File: src/rtl/fetch_stage.sv
// Instruction-fetch stage and IF/ID register: PC, req/gnt/rvalid fetch port, response FIFO.
// Optional perf counters built when FETCH_PERF_CNT_EN is defined; otherwise outputs tie to 0.
module fetch_stage #(
  parameter logic [31:0] RESET_PC        = 32'h0000_0000,
  parameter int unsigned FIFO_DEPTH      = 2,
  parameter int unsigned MAX_OUTSTANDING = 2
) (
  input  logic        clk,
  input  logic        rst,
  input  logic        PCWrite_en_i,
  input  logic        IF_ID_write_en_i,
  input  logic        EX_branch_taken_i,
  input  logic [31:0] EX_branch_target_i,
  output logic        imem_req_o,
  output logic [31:0] imem_addr_o,
  input  logic        imem_gnt_i,
  input  logic        imem_rvalid_i,
  input  logic [31:0] imem_rdata_i,
  output logic [31:0] IF_ID_pc_o,
  output logic [31:0] IF_ID_pc_plus4_o,
  output logic [31:0] IF_ID_instr_o,
  output logic        IF_ID_valid_o,
  output logic [31:0] fetch_stall_cnt_o,
  output logic [31:0] fetch_flush_cnt_o
);

  localparam int unsigned FIFO_AW = $clog2(FIFO_DEPTH);
  localparam int unsigned CNT_W   = $clog2(FIFO_DEPTH + 1);
  localparam int unsigned OUT_W   = $clog2(MAX_OUTSTANDING + 1);
  localparam int unsigned PCQ_AW  = (MAX_OUTSTANDING > 1) ? $clog2(MAX_OUTSTANDING) : 1;
  localparam logic [31:0] NOP     = 32'h0000_0013;

  typedef struct packed {
    logic [31:0] pc;
    logic [31:0] instr;
  } fifo_entry_t;

  logic [31:0]       pc_q, pc_d;
  logic [OUT_W-1:0]  out_q, out_d, drop_q, drop_d;
  fifo_entry_t       fifo_mem_q [FIFO_DEPTH];
  fifo_entry_t       fifo_mem_d [FIFO_DEPTH];
  logic [FIFO_AW-1:0] fifo_rd_q, fifo_rd_d, fifo_wr_q, fifo_wr_d;
  logic [CNT_W-1:0]  fifo_cnt_q, fifo_cnt_d;
  logic [31:0]       pcq_mem_q [MAX_OUTSTANDING];
  logic [31:0]       pcq_mem_d [MAX_OUTSTANDING];
  logic [PCQ_AW-1:0] pcq_rd_q, pcq_rd_d, pcq_wr_q, pcq_wr_d;
  logic [31:0]       if_id_pc_q, if_id_pc_d, if_id_instr_q, if_id_instr_d;
  logic              if_id_valid_q, if_id_valid_d;
  logic              credit_ok, issue, rsp_keep, fifo_push, fifo_pop;

  function automatic logic [PCQ_AW-1:0] pcq_inc(input logic [PCQ_AW-1:0] p);
    return (p == PCQ_AW'(MAX_OUTSTANDING - 1)) ? '0 : p + PCQ_AW'(1);
  endfunction

  always_comb begin
    fifo_pop   = ~EX_branch_taken_i & IF_ID_write_en_i & (fifo_cnt_q != '0);
    // A pop this cycle frees its slot, so depth 2 still sustains one fetch per cycle.
    credit_ok  = (32'(out_q) + 32'(fifo_cnt_q) - 32'(fifo_pop) < FIFO_DEPTH) &&
                 (32'(out_q) < MAX_OUTSTANDING);
    imem_req_o = ~rst & PCWrite_en_i & ~EX_branch_taken_i & credit_ok;
    issue      = imem_req_o & imem_gnt_i;
    rsp_keep   = imem_rvalid_i & (drop_q == '0);
    fifo_push  = rsp_keep & ~EX_branch_taken_i;
  end

  always_comb begin
    pc_d = pc_q;
    if (EX_branch_taken_i)  pc_d = EX_branch_target_i & 32'hFFFF_FFFC;
    else if (issue)         pc_d = pc_q + 32'd4;

    out_d  = out_q + OUT_W'(issue) - OUT_W'(imem_rvalid_i);
    drop_d = drop_q;
    if (imem_rvalid_i && drop_q != '0) drop_d = drop_q - OUT_W'(1);

    pcq_mem_d = pcq_mem_q;
    pcq_wr_d  = pcq_wr_q;
    pcq_rd_d  = pcq_rd_q;
    if (issue) begin
      pcq_mem_d[pcq_wr_q] = pc_q;
      pcq_wr_d            = pcq_inc(pcq_wr_q);
    end
    if (rsp_keep) pcq_rd_d = pcq_inc(pcq_rd_q);

    fifo_mem_d = fifo_mem_q;
    fifo_wr_d  = fifo_wr_q;
    fifo_rd_d  = fifo_rd_q;
    fifo_cnt_d = fifo_cnt_q + CNT_W'(fifo_push) - CNT_W'(fifo_pop);
    if (fifo_push) begin
      fifo_mem_d[fifo_wr_q] = '{pc: pcq_mem_q[pcq_rd_q], instr: imem_rdata_i};
      fifo_wr_d             = fifo_wr_q + FIFO_AW'(1);
    end
    if (fifo_pop) fifo_rd_d = fifo_rd_q + FIFO_AW'(1);

    if_id_pc_d    = if_id_pc_q;
    if_id_instr_d = if_id_instr_q;
    if_id_valid_d = if_id_valid_q;

    if (EX_branch_taken_i) begin
      // Words still in flight belong to the old path; drop them as they return.
      drop_d        = out_d;
      pcq_wr_d      = '0;
      pcq_rd_d      = '0;
      fifo_wr_d     = '0;
      fifo_rd_d     = '0;
      fifo_cnt_d    = '0;
      if_id_instr_d = NOP;
      if_id_valid_d = 1'b0;
    end else if (IF_ID_write_en_i) begin
      if (fifo_pop) begin
        if_id_pc_d    = fifo_mem_q[fifo_rd_q].pc;
        if_id_instr_d = fifo_mem_q[fifo_rd_q].instr;
        if_id_valid_d = 1'b1;
      end else begin
        if_id_instr_d = NOP;
        if_id_valid_d = 1'b0;
      end
    end
  end

  always_ff @(posedge clk or posedge rst) begin
    if (rst) begin
      pc_q          <= RESET_PC;
      out_q         <= '0;
      drop_q        <= '0;
      fifo_rd_q     <= '0;
      fifo_wr_q     <= '0;
      fifo_cnt_q    <= '0;
      pcq_rd_q      <= '0;
      pcq_wr_q      <= '0;
      for (int unsigned i = 0; i < FIFO_DEPTH; i++)      fifo_mem_q[i] <= '0;
      for (int unsigned i = 0; i < MAX_OUTSTANDING; i++) pcq_mem_q[i]  <= '0;
      if_id_pc_q    <= '0;
      if_id_instr_q <= NOP;
      if_id_valid_q <= 1'b0;
    end else begin
      pc_q          <= pc_d;
      out_q         <= out_d;
      drop_q        <= drop_d;
      fifo_rd_q     <= fifo_rd_d;
      fifo_wr_q     <= fifo_wr_d;
      fifo_cnt_q    <= fifo_cnt_d;
      pcq_rd_q      <= pcq_rd_d;
      pcq_wr_q      <= pcq_wr_d;
      fifo_mem_q    <= fifo_mem_d;
      pcq_mem_q     <= pcq_mem_d;
      if_id_pc_q    <= if_id_pc_d;
      if_id_instr_q <= if_id_instr_d;
      if_id_valid_q <= if_id_valid_d;
    end
  end

  rvalid_needs_outstanding: assert property (
    @(posedge clk) disable iff (rst) imem_rvalid_i |-> (out_q != '0));

  assign imem_addr_o      = pc_q;
  assign IF_ID_pc_o       = if_id_pc_q;
  assign IF_ID_pc_plus4_o = if_id_pc_q + 32'd4;
  assign IF_ID_instr_o    = if_id_instr_q;
  assign IF_ID_valid_o    = if_id_valid_q;

`ifdef FETCH_PERF_CNT_EN
  logic [31:0] stall_cnt_q, stall_cnt_d, flush_cnt_q, flush_cnt_d;

  always_comb begin
    stall_cnt_d = stall_cnt_q;
    flush_cnt_d = flush_cnt_q;
    if (EX_branch_taken_i)                            flush_cnt_d = flush_cnt_q + 32'd1;
    else if (IF_ID_write_en_i && fifo_cnt_q == '0)    stall_cnt_d = stall_cnt_q + 32'd1;
  end

  always_ff @(posedge clk or posedge rst) begin
    if (rst) begin
      stall_cnt_q <= '0;
      flush_cnt_q <= '0;
    end else begin
      stall_cnt_q <= stall_cnt_d;
      flush_cnt_q <= flush_cnt_d;
    end
  end

  assign fetch_stall_cnt_o = stall_cnt_q;
  assign fetch_flush_cnt_o = flush_cnt_q;
`else
  assign fetch_stall_cnt_o = '0;
  assign fetch_flush_cnt_o = '0;
`endif

endmodule

File: config.mk
export PLATFORM = asap7
export DESIGN_NAME = fetch_stage
export DESIGN_NICKNAME = d
export VERILOG_FILES = /design/src/rtl/fetch_stage.sv
export SDC_FILE = /design/constraint.sdc
export NUM_CORES = 1
export LEC_CHECK = 0
export BUFFER_PORTS_ARGS = -buffer_cell BUFx2_ASAP7_75t_R
export CORE_MARGIN = 1.5
export CORE_UTILIZATION = 30
export CORNER = TC
export DETAILED_ROUTE_END_ITERATION = 7
export HOLD_SLACK_MARGIN = 5.0
export PLACE_DENSITY_LB_ADDON = 0.05
export SYNTH_ARGS = -nofsm -noshare
export SYNTH_HDL_FRONTEND = slang
export SYNTH_SLANG_ARGS = --single-unit
export TNS_END_PERCENT = 100
File: constraint.sdc
# times in ps, capacitances in fF
create_clock -name clk -period 2380 [get_ports clk]
set_input_delay 595 -clock clk [delete_from_list [all_inputs] [get_ports clk]]
set_output_delay 595 -clock clk [all_outputs]
set_load 1 [all_outputs]
==> results of run 1 <==
registers in the layout, summed over array words and instances, names as in the netlist:
signal         flops
pcq_wr_q           1
pcq_mem_q         60
imem_addr_o       30
fifo_mem_q       124
IF_ID_instr_o     32
pcq_rd_q           1
IF_ID_valid_o      1
fifo_wr_q          1
IF_ID_pc_o        30
drop_q             2
fifo_rd_q          1
fifo_cnt_q         2
out_q              2
metrics by stage:
step	power (mW)	area, um2	hold slack (ps)
final	0.566	247	57.2
after global routing	0.590	247	59.5
after global placement	0.451	239	57.3
after floorplan	0.410	228	55.2
after detailed placement	0.451	239	57.8
after CTS	0.572	247	57.4
worst max path at each step:
| stage | start | cells past startpoint | endpoint |
|---|---|---|---|
| floorplan | rst | 3 | imem_req_o |
| global placement | EX_branch_taken_i | 6 | imem_req_o |
| detailed placement | EX_branch_taken_i | 6 | imem_req_o |
| CTS | EX_branch_taken_i | 6 | imem_req_o |
| global route | EX_branch_taken_i | 6 | imem_req_o |
| finish | EX_branch_taken_i | 6 | imem_req_o |
placed cells by master, fill, tap and decap left out, types with 3 or more instances in the layout:
cell type / Yosys / final
DFFASRHQNx1: 287 / 287
TIEHIx1: 1 / 287
NAND2x1: 247 / 247
BUFx2: 158 / 193
INVx1: 168 / 166
OA21x2: 154 / 154
AO21x1: 139 / 139
TIELOx1: 1 / 70
AND2x2: 53 / 53
AO32x1: 45 / 45
NOR2x1: 44 / 44
OR3x1: 33 / 33
OA211x2: 33 / 33
XNOR2x2: 29 / 29
BUFx16f: 0 / 16
OAI21x1: 13 / 13
BUFx3: 1 / 12
OR2x2: 11 / 11
OR4x1: 10 / 10
AND3x1: 10 / 10
AND4x1: 8 / 8
BUFx10: 0 / 6
AOI22x1: 5 / 5
BUFx8: 0 / 5
INVx4: 0 / 4
AO22x1: 4 / 4
AO222x2: 4 / 4
BUFx6f: 0 / 4
OR5x1: 3 / 3
AOI21x1: 3 / 3
NOR3x1: 3 / 3
final cells by class:
class	instances	area [um2]	share of cell area [%]
Tap cell	246	7.17	2.90
Inverter	168	7.44	3.01
Tie cell	357	15.6	6.32
Clock inverter	5	0.539	0.218
Timing Repair Buffer	208	15.6	6.33
Clock buffer	28	7.30	2.96
Sequential cell	287	109	44.0
Multi-Input combinational cell	861	84.6	34.2
power by group through the flow:
stage | clock [mW] | combinational, mW | sequential [mW]
final | 0.120 | 0.201 | 0.245
after global routing | 0.127 | 0.215 | 0.248
after CTS | 0.123 | 0.204 | 0.245
after detailed placement | 0 | 0.203 | 0.248
after global placement | 0 | 0.202 | 0.248
after floorplan | 0 | 0.165 | 0.245
routing by layer:
metal | GRT usage [%] | up-vias
M1 | - | 5254
M2 | 18.2 | 8243
M3 | 13.5 | 674
M4 | 2.11 | 166
M5 | 1.38 | 0
M6 | 0 | 0
M7 | 0 | -
logic make-up (layout without fill, tap and decap cells):
group	count (synthesis)	after routing	share of synthesized area (%)
simple gates	424	424	17.8
flops	287	287	51.2
other cells	2	357	0.0412
compound gates	405	405	19.6
buf+inv	327	409	8.92
xor+xnor	32	32	2.42
worst max-delay path: cells and delay by family:
kind	cells	cell delay, ps
AO/OA/AOI/OAI	2	105
buffers and inverters	3	112
AND/OR/NAND/NOR	1	37
==> flow_metrics.env, run 1 <==
export IMPL_status="completed"
export IMPL_synth_top_area_share_pct=51.2
export IMPL_dp_cells=2127
export IMPL_initial_core_util_pct=30.2
export IMPL_port_buffers=192
export IMPL_crit_type="in -> out"
export IMPL_die_x_um=29.6
export IMPL_setup_viol=0
export IMPL_post_cts_resized=0
export IMPL_grt_max_degree=110
export IMPL_post_place_ws_ps=929
export IMPL_finalMaxSlewViolations=0
export IMPL_worst_path_largest_cell_delay_ps=71
export IMPL_holdPathStages=1
export IMPL_fin_worst_skew_ps=10.3
export IMPL_h_tree_depth=1
export IMPL_fin_crit_sh_pct=61.1
export IMPL_insertion_delay_ps=91
export IMPL_vias=14337
export IMPL_grt_pass1_vias=12985
export IMPL_n_antenna_cell=0
export IMPL_cts_sink_count=287
export IMPL_ys_top_cells_by_area="DFFASRHQNx1 51%, NAND2x1 10%, OA21x2 7.4%"
export IMPL_syn_to_final_growth_pct=16.3
export IMPL_grt_pass1_wl_mm=7.97
export IMPL_maxCapViolations=0
export IMPL_leakage_nw=165
export IMPL_hold_start="IF_ID_instr_o[1]"
export IMPL_rrSetupSlack_ps=1894
export IMPL_startpoint_type="input port"
export IMPL_num_rows=98
export IMPL_firstDrtPassIters=4
export IMPL_ys_warn_count=1
export IMPL_rr_endpoint="pcq_mem_q[14]"
export IMPL_wirelength_mm=5.34
export IMPL_path_clk_slew_ps=17
export IMPL_cts_setup_buffers=0
export IMPL_die_area_um2=877
export IMPL_dr_wl_m4_um=421
export IMPL_p_per_area_mw_per_mm2=2290
export IMPL_cts_hold_buf=0
export IMPL_num_io_pins=265
export IMPL_ff2ff_path_depth=5
export IMPL_globalRouteTotalUtil_pct=7.16
export IMPL_fillCellCount=3594
export IMPL_remaining_drc_errors=0
export IMPL_synthArstFlopShare_pct=100
export IMPL_cp_max_fo=19
export IMPL_cp_end_kind="primary output"
export IMPL_cts_made_buffers=19
export IMPL_synth_area_um2=212
export IMPL_vias_per_cell=6.64
export IMPL_synthFlopType="DFFASRHQNx1"
export IMPL_switching_share_pct=33.2
export IMPL_drive_gt1_share_pct=27.8
export IMPL_p_int_mw=0.378
export IMPL_drt_m2_wl_mm=2.36
export IMPL_hold_viol=0
export IMPL_drtIter0Drc=255
export IMPL_cts_root_buf="BUFx8"
export IMPL_yosysMostFrequentCell="DFFASRHQNx1"
export IMPL_syn_inst=1477
export IMPL_wl_per_cell_um=2.47
export IMPL_m3WireLength_mm=2.38
export IMPL_cp_cell_sequence="BUFx2 > INVx1 > AO21x1 > AO22x1 > AND2x2 > BUFx2"
export IMPL_gp_congestion=0.533
export IMPL_rsz0062_at_grt="no"
export IMPL_cts_tree="done"
export IMPL_ir_worst_vdd_uv=617
export IMPL_worst_hold_path_endpoint="IF_ID_instr_o[1]"
export IMPL_fin_ws_ps=927
export IMPL_fin_cells=2160
export IMPL_die_y_um=29.6
export IMPL_fin_util_pct=35.1
export IMPL_fmax_mhz=688
export IMPL_coreArea_um2=703
export IMPL_p_seq_share_pct=43.3
export IMPL_nNetsFinal=1973
export IMPL_hpwl_mm=3.59
export IMPL_tightest_slew_ps=278
export IMPL_synth_distinct_cells=33
export IMPL_ys_seq_area_share_pct=51.2
export IMPL_synth_seq_cells=287
export IMPL_path_common_cell="BUFx2"
export IMPL_fin_crit_ps=1453
export IMPL_synth_top_cell_by_area="DFFASRHQNx1"
export IMPL_clockBufferDepth=3
export IMPL_postRouteAntennaNets=0
export IMPL_p_comb_share_pct=35.5
export IMPL_grt_overflow_total=0
export IMPL_p_switching_mw=0.188
export IMPL_r2r_start="fifo_cnt_q[1]"
export IMPL_clkPwrFrac_pct=21.2
export IMPL_required_ps=1785
export IMPL_cp_data_arrival_time_ps=858
export IMPL_avgSynthCellArea_um2=0.144
export IMPL_setup_tns_ps=0
export IMPL_slowest_stage="INVx1"
export IMPL_top_layer="M5"
export IMPL_netlist_top_cells_count="287 x DFFASRHQNx1, 247 x NAND2x1, 168 x INVx1"
export IMPL_hold_path_class="reg -> reg"
export IMPL_max_slew_margin_pct=13.1
Note: power is estimated with default switching activity, not from simulation.
==> run 2, diff against run 1 <==
==> constraint.sdc (replaced) <==
# times in ps, capacitances in fF
create_clock -name clk -period 1450 [get_ports clk]
set_input_delay 362.5 -clock clk [delete_from_list [all_inputs] [get_ports clk]]
set_output_delay 362.5 -clock clk [all_outputs]
set_load 1 [all_outputs]
==> run 2 against run 1 <==
Against the previous run: final cell count is 0.14% higher; highest routed layer unchanged; routed wire length is 2.0% higher; clock power is 65% higher; largest cell class unchanged; clock-buffer cell count stayed put; sequential cell count stayed put; register-to-register slack worse by 850 ps; first-iteration DRC count is 19% lower; via count is 0.33% higher.
==> flow_metrics.env, run 2 (synthesized netlist as in run 1, its figures left out) <==
export IMPL_fin_worst_skew_ps=10.3
export IMPL_cp_data_arrival_time_ps=714
export IMPL_path_common_cell="BUFx2"
export IMPL_hold_path_class="reg -> reg"
export IMPL_cp_max_fo=42
export IMPL_vias=14385
export IMPL_status="completed"
export IMPL_h_tree_depth=1
export IMPL_die_y_um=29.6
export IMPL_worst_path_stages=7
export IMPL_grt_pass1_wl_mm=7.99
export IMPL_hpwl_mm=3.61
export IMPL_ff2ff_path_depth=6
export IMPL_rsz0062_at_grt="no"
export IMPL_port_buffers=192
export IMPL_wl_per_cell_um=2.52
export IMPL_drive_gt1_share_pct=28.0
export IMPL_cts_setup_buffers=0
export IMPL_ir_worst_vdd_uv=1050
export IMPL_postRouteAntennaNets=0
export IMPL_regMostFlops="fifo_mem_q"
export IMPL_rrSetupSlack_ps=1045
export IMPL_path_clk_slew_ps=16
export IMPL_startpoint_type="input port"
export IMPL_cp_end_kind="primary output"
export IMPL_path_buf_inv=4
export IMPL_grt_max_degree=102
export IMPL_cp_top_family="buffers and inverters"
export IMPL_fillCellCount=3502
export IMPL_drt_m2_wl_mm=2.38
export IMPL_globalRouteTotalUtil_pct=7.26
export IMPL_num_io_pins=265
export IMPL_p_comb_share_pct=35.6
export IMPL_fin_ws_ps=373
export IMPL_cp_cell_sequence="BUFx2 > BUFx3 > INVx1 > AO21x1 > AO22x1 > AND2x2 > BUFx2"
export IMPL_grt_overflow_total=0
export IMPL_cts_root_buf="BUFx8"
export IMPL_wirelength_mm=5.45
export IMPL_multi_input_area_um2=84.6
export IMPL_dr_wl_m4_um=452
export IMPL_m3WireLength_mm=2.45
export IMPL_remaining_drc_errors=0
export IMPL_setup_tns_ps=0
export IMPL_cts_sink_count=287
export IMPL_crit_type="in -> out"
export IMPL_grt_pass1_vias=12901
export IMPL_cts_made_buffers=19
export IMPL_fin_cells=2163
export IMPL_post_place_ws_ps=379
export IMPL_num_rows=98
export IMPL_clockBufferDepth=3
export IMPL_fmax_mhz=929
export IMPL_slowest_stage="INVx1"
export IMPL_hold_viol=0
export IMPL_holdPathStages=1
export IMPL_p_per_area_mw_per_mm2=3760
export IMPL_firstDrtPassIters=3
export IMPL_maxCapViolations=0
export IMPL_syn_to_final_growth_pct=16.4
export IMPL_tightest_slew_ps=270
export IMPL_clkPwrFrac_pct=21.3
export IMPL_gp_congestion=0.532
export IMPL_switching_share_pct=33.4
export IMPL_fin_crit_ps=1077
export IMPL_nNetsFinal=1975
export IMPL_fin_crit_sh_pct=74.3
export IMPL_drtIter0Drc=206
export IMPL_post_cts_resized=0
export IMPL_die_x_um=29.6
export IMPL_cts_hold_buf=0
export IMPL_p_switching_mw=0.311
export IMPL_ff_latch_area_um2=109
export IMPL_insertion_delay_ps=92
export IMPL_worst_path_largest_cell_delay_ps=96
export IMPL_vias_per_cell=6.65
export IMPL_p_int_mw=0.619
export IMPL_finalMaxSlewViolations=0
export IMPL_die_area_um2=877
export IMPL_fin_total_pwr_mw=0.930
export IMPL_initial_core_util_pct=30.2
export IMPL_layout_cells_most_common_list="287 x DFFASRHQNx1, 287 x TIEHIx1, 247 x NAND2x1, 194 x BUFx2, 166 x INVx1"
export IMPL_leakage_nw=165
export IMPL_cts_tree="done"
export IMPL_p_seq_share_pct=43.2
export IMPL_coreArea_um2=703
export IMPL_max_slew_margin_pct=15.7
export IMPL_place_area_um2=239
export IMPL_setup_viol=0
export IMPL_largest_reg_flops=124
export IMPL_stdcell_area_um2=247
export IMPL_required_ps=1088
export IMPL_dp_cells=2129
export IMPL_n_antenna_cell=0
[run 2: power by group through the flow]
| stage | Combinational (mW) | Sequential (mW) | Clock [mW] |
|---|---|---|---|
| floorplan | 0.271 | 0.400 | 0 |
| CTS | 0.335 | 0.402 | 0.203 |
| detailed placement | 0.333 | 0.407 | 0 |
| global route | 0.352 | 0.407 | 0.210 |
| finish | 0.331 | 0.401 | 0.198 |
| global placement | 0.332 | 0.407 | 0 |
[run 2: cell type report]
type | count | share of cell area, %
sequential | 287 | 44.0
multi-input combinational | 861 | 34.2
timing repair buffer | 210 | 6.34
tie | 357 | 6.32
inverter | 168 | 3.03
clock buffer | 28 | 2.91
tap | 246 | 2.90
clock inverter | 6 | 0.283
[run 2: path summary, 6_finish.rpt]
check                                   from          endpoint
max                        EX_branch_taken_i        imem_req_o
min                         IF_ID_instr_o[0]  IF_ID_instr_o[0]
max reg2reg                    fifo_cnt_q[1]     pcq_mem_q[46]
min reg2reg                 IF_ID_instr_o[0]  IF_ID_instr_o[0]
max in group asynchronous                rst  IF_ID_instr_o[1]
min in group asynchronous                rst     IF_ID_pc_o[5]
[run 2: stage by stage]
stage	hold WS, ps	utilization (%)
after floorplan	55.2	-
after global placement	57.3	34.0
after detailed placement	58.4	34.0
after CTS	58.0	35.2
after global routing	60.9	35.2
final	57.7	35.2
[run 2: metal layers]
layer	up-vias	part of all wire, %	global-route usage (%)
M7	-	0	0
M6	0	0	0
M5	0	3.0	1.38
M4	159	8.3	2.14
M3	673	45	13.7
M2	8294	44	18.5
M1	5259	-	-
==> run 3, diff against run 2 <==
==> constraint.sdc (replaced) <==
# times in ps, capacitances in fF
create_clock -name clk -period 1100 [get_ports clk]
set_input_delay 275 -clock clk [delete_from_list [all_inputs] [get_ports clk]]
set_output_delay 275 -clock clk [all_outputs]
set_load 1 [all_outputs]
==> run 3 against run 2 <==
Against the previous run: worst setup slack got worse by 86 ps; die area is the same; first-iteration DRC count increased by 33%; worst hold slack got worse by 0.13 ps; critical path type unchanged; largest cell class unchanged.
==> flow_metrics.env, run 3 (synthesized netlist as in run 1, its figures left out) <==
export IMPL_setup_viol=0
export IMPL_gp_congestion=0.532
export IMPL_ff2ff_path_depth=5
export IMPL_insertion_delay_ps=93
export IMPL_leakage_nw=164
export IMPL_die_area_um2=877
export IMPL_initial_core_util_pct=30.2
export IMPL_p_per_area_mw_per_mm2=4910
export IMPL_p_int_mw=0.806
export IMPL_clkPwrFrac_pct=20.4
export IMPL_hold_start="IF_ID_instr_o[0]"
export IMPL_ir_worst_vdd_uv=1310
export IMPL_layout_cells_most_common_list="287 x DFFASRHQNx1, 287 x TIEHIx1, 247 x NAND2x1, 196 x BUFx2, 166 x INVx1"
export IMPL_port_buffers=192
export IMPL_path_clk_slew_ps=15
export IMPL_hold_path_class="reg -> reg"
export IMPL_cts_hold_buf=0
export IMPL_remaining_drc_errors=0
export IMPL_rsz0062_at_grt="no"
export IMPL_hold_viol=0
export IMPL_stdcell_area_um2=247
export IMPL_rr_endpoint="imem_addr_o[30]"
export IMPL_p_switching_mw=0.405
export IMPL_r2r_start="fifo_cnt_q[1]"
export IMPL_tightest_slew_ps=271
export IMPL_die_x_um=29.6
export IMPL_n_antenna_cell=0
export IMPL_firstDrtPassIters=2
export IMPL_setup_tns_ps=0
export IMPL_cts_root_buf="BUFx8"
export IMPL_clockBufferDepth=3
export IMPL_vias_per_cell=6.66
export IMPL_fmax_mhz=1230
export IMPL_num_rows=98
export IMPL_crit_type="in -> out"
export IMPL_coreArea_um2=703
export IMPL_fin_crit_sh_pct=73.9
export IMPL_worst_hold_path_endpoint="IF_ID_instr_o[0]"
export IMPL_finalMaxSlewViolations=0
export IMPL_switching_share_pct=33.4
export IMPL_cp_data_arrival_time_ps=538
export IMPL_startpoint_type="input port"
export IMPL_grt_overflow_total=0
export IMPL_grt_pass1_wl_mm=7.97
export IMPL_cp_end_kind="primary output"
export IMPL_max_slew_margin_pct=15.3
export IMPL_drive_gt1_share_pct=27.9
export IMPL_place_area_um2=239
export IMPL_status="completed"
export IMPL_vias=14382
export IMPL_maxCapViolations=0
export IMPL_fin_worst_skew_ps=10.4
export IMPL_whs_ps=57.6
export IMPL_drtIter0Drc=274
export IMPL_syn_to_final_growth_pct=16.1
export IMPL_p_comb_share_pct=35.9
export IMPL_wirelength_mm=5.42
export IMPL_wl_per_cell_um=2.51
export IMPL_postRouteAntennaNets=0
export IMPL_cp_max_fo=19
export IMPL_p_seq_share_pct=43.7
export IMPL_grt_max_degree=92
export IMPL_grt_pass1_vias=12982
export IMPL_num_io_pins=265
export IMPL_cts_tree="done"
export IMPL_cts_made_buffers=19
export IMPL_die_y_um=29.6
export IMPL_globalRouteTotalUtil_pct=7.25
export IMPL_holdPathStages=1
export IMPL_fin_crit_ps=813
export IMPL_h_tree_depth=1
export IMPL_rrSetupSlack_ps=705
export IMPL_largest_reg_flops=124
export IMPL_regMostFlops="fifo_mem_q"
export IMPL_cts_sink_count=287
export IMPL_hpwl_mm=3.60
export IMPL_cts_setup_buffers=0
export IMPL_required_ps=825
export IMPL_post_cts_resized=0
export IMPL_nNetsFinal=1974
-- run 3: cell count changes in the layout (fill, tap and decap cells not counted), sizes merged --
cell  delta
BUF      -2
-- run 3: worst max-delay path, stage by stage --
cell	delay, ps
BUFx2	18
INVx1	74
AO21x1	43
AO22x1	62
AND2x2	37
BUFx2	19
-- run 3: worst max-delay path by stage --
stage                                 start          to  slack [ps]  cells past startpoint
final                     EX_branch_taken_i  imem_req_o         287                      6
after global routing      EX_branch_taken_i  imem_req_o         276                      6
after CTS                 EX_branch_taken_i  imem_req_o         294                      6
after detailed placement  EX_branch_taken_i  imem_req_o         295                      6
after global placement    EX_branch_taken_i  imem_req_o         294                      6
after floorplan                         rst  imem_req_o           7                      3
-- run 3: stage by stage --
| stage | setup WS, ps | utilization, % | cells | power (mW) |
|---|---|---|---|---|
| after floorplan | 6.65 | - | 1832 | 0.884 |
| after global routing | 276 | 35.1 | 2161 | 1.26 |
| final | 287 | 35.1 | 2161 | 1.21 |
| after CTS | 294 | 35.1 | 2161 | 1.22 |
| after global placement | 294 | 34.0 | 2128 | 0.974 |
| after detailed placement | 295 | 34.0 | 2128 | 0.975 |
-- run 3: area by class of cell --
type / count / area, um2
Sequential cell: 287 / 109
Timing Repair Buffer: 209 / 15.6
Tap cell: 246 / 7.17
Clock buffer: 27 / 6.74
Inverter: 168 / 7.49
Clock inverter: 6 / 0.583
Fill cell: 3594 / 456
Tie cell: 357 / 15.6
Multi-Input combinational cell: 861 / 84.6
-- run 3: power by group through the flow --
| stage | registers (mW) | clock network [mW] | logic (mW) |
|---|---|---|---|
| after global placement | 0.536 | 0 | 0.437 |
| after global routing | 0.537 | 0.262 | 0.463 |
| after detailed placement | 0.536 | 0 | 0.439 |
| after CTS | 0.530 | 0.253 | 0.441 |
| final | 0.529 | 0.247 | 0.435 |
| after floorplan | 0.527 | 0 | 0.357 |
-- run 3: per-layer routing --
metal  wire [um]  part of all wire, %  up-vias  global-route usage (%)
M6             0                    0        0                       0
M1             -                    -     5256                       -
M4           470                  8.7      156                    2.44
M5           174                  3.2        2                    1.45
M2          2390                   44     8279                    18.4
M7             0                    0        -                       0
M3          2380                   44      689                    13.5
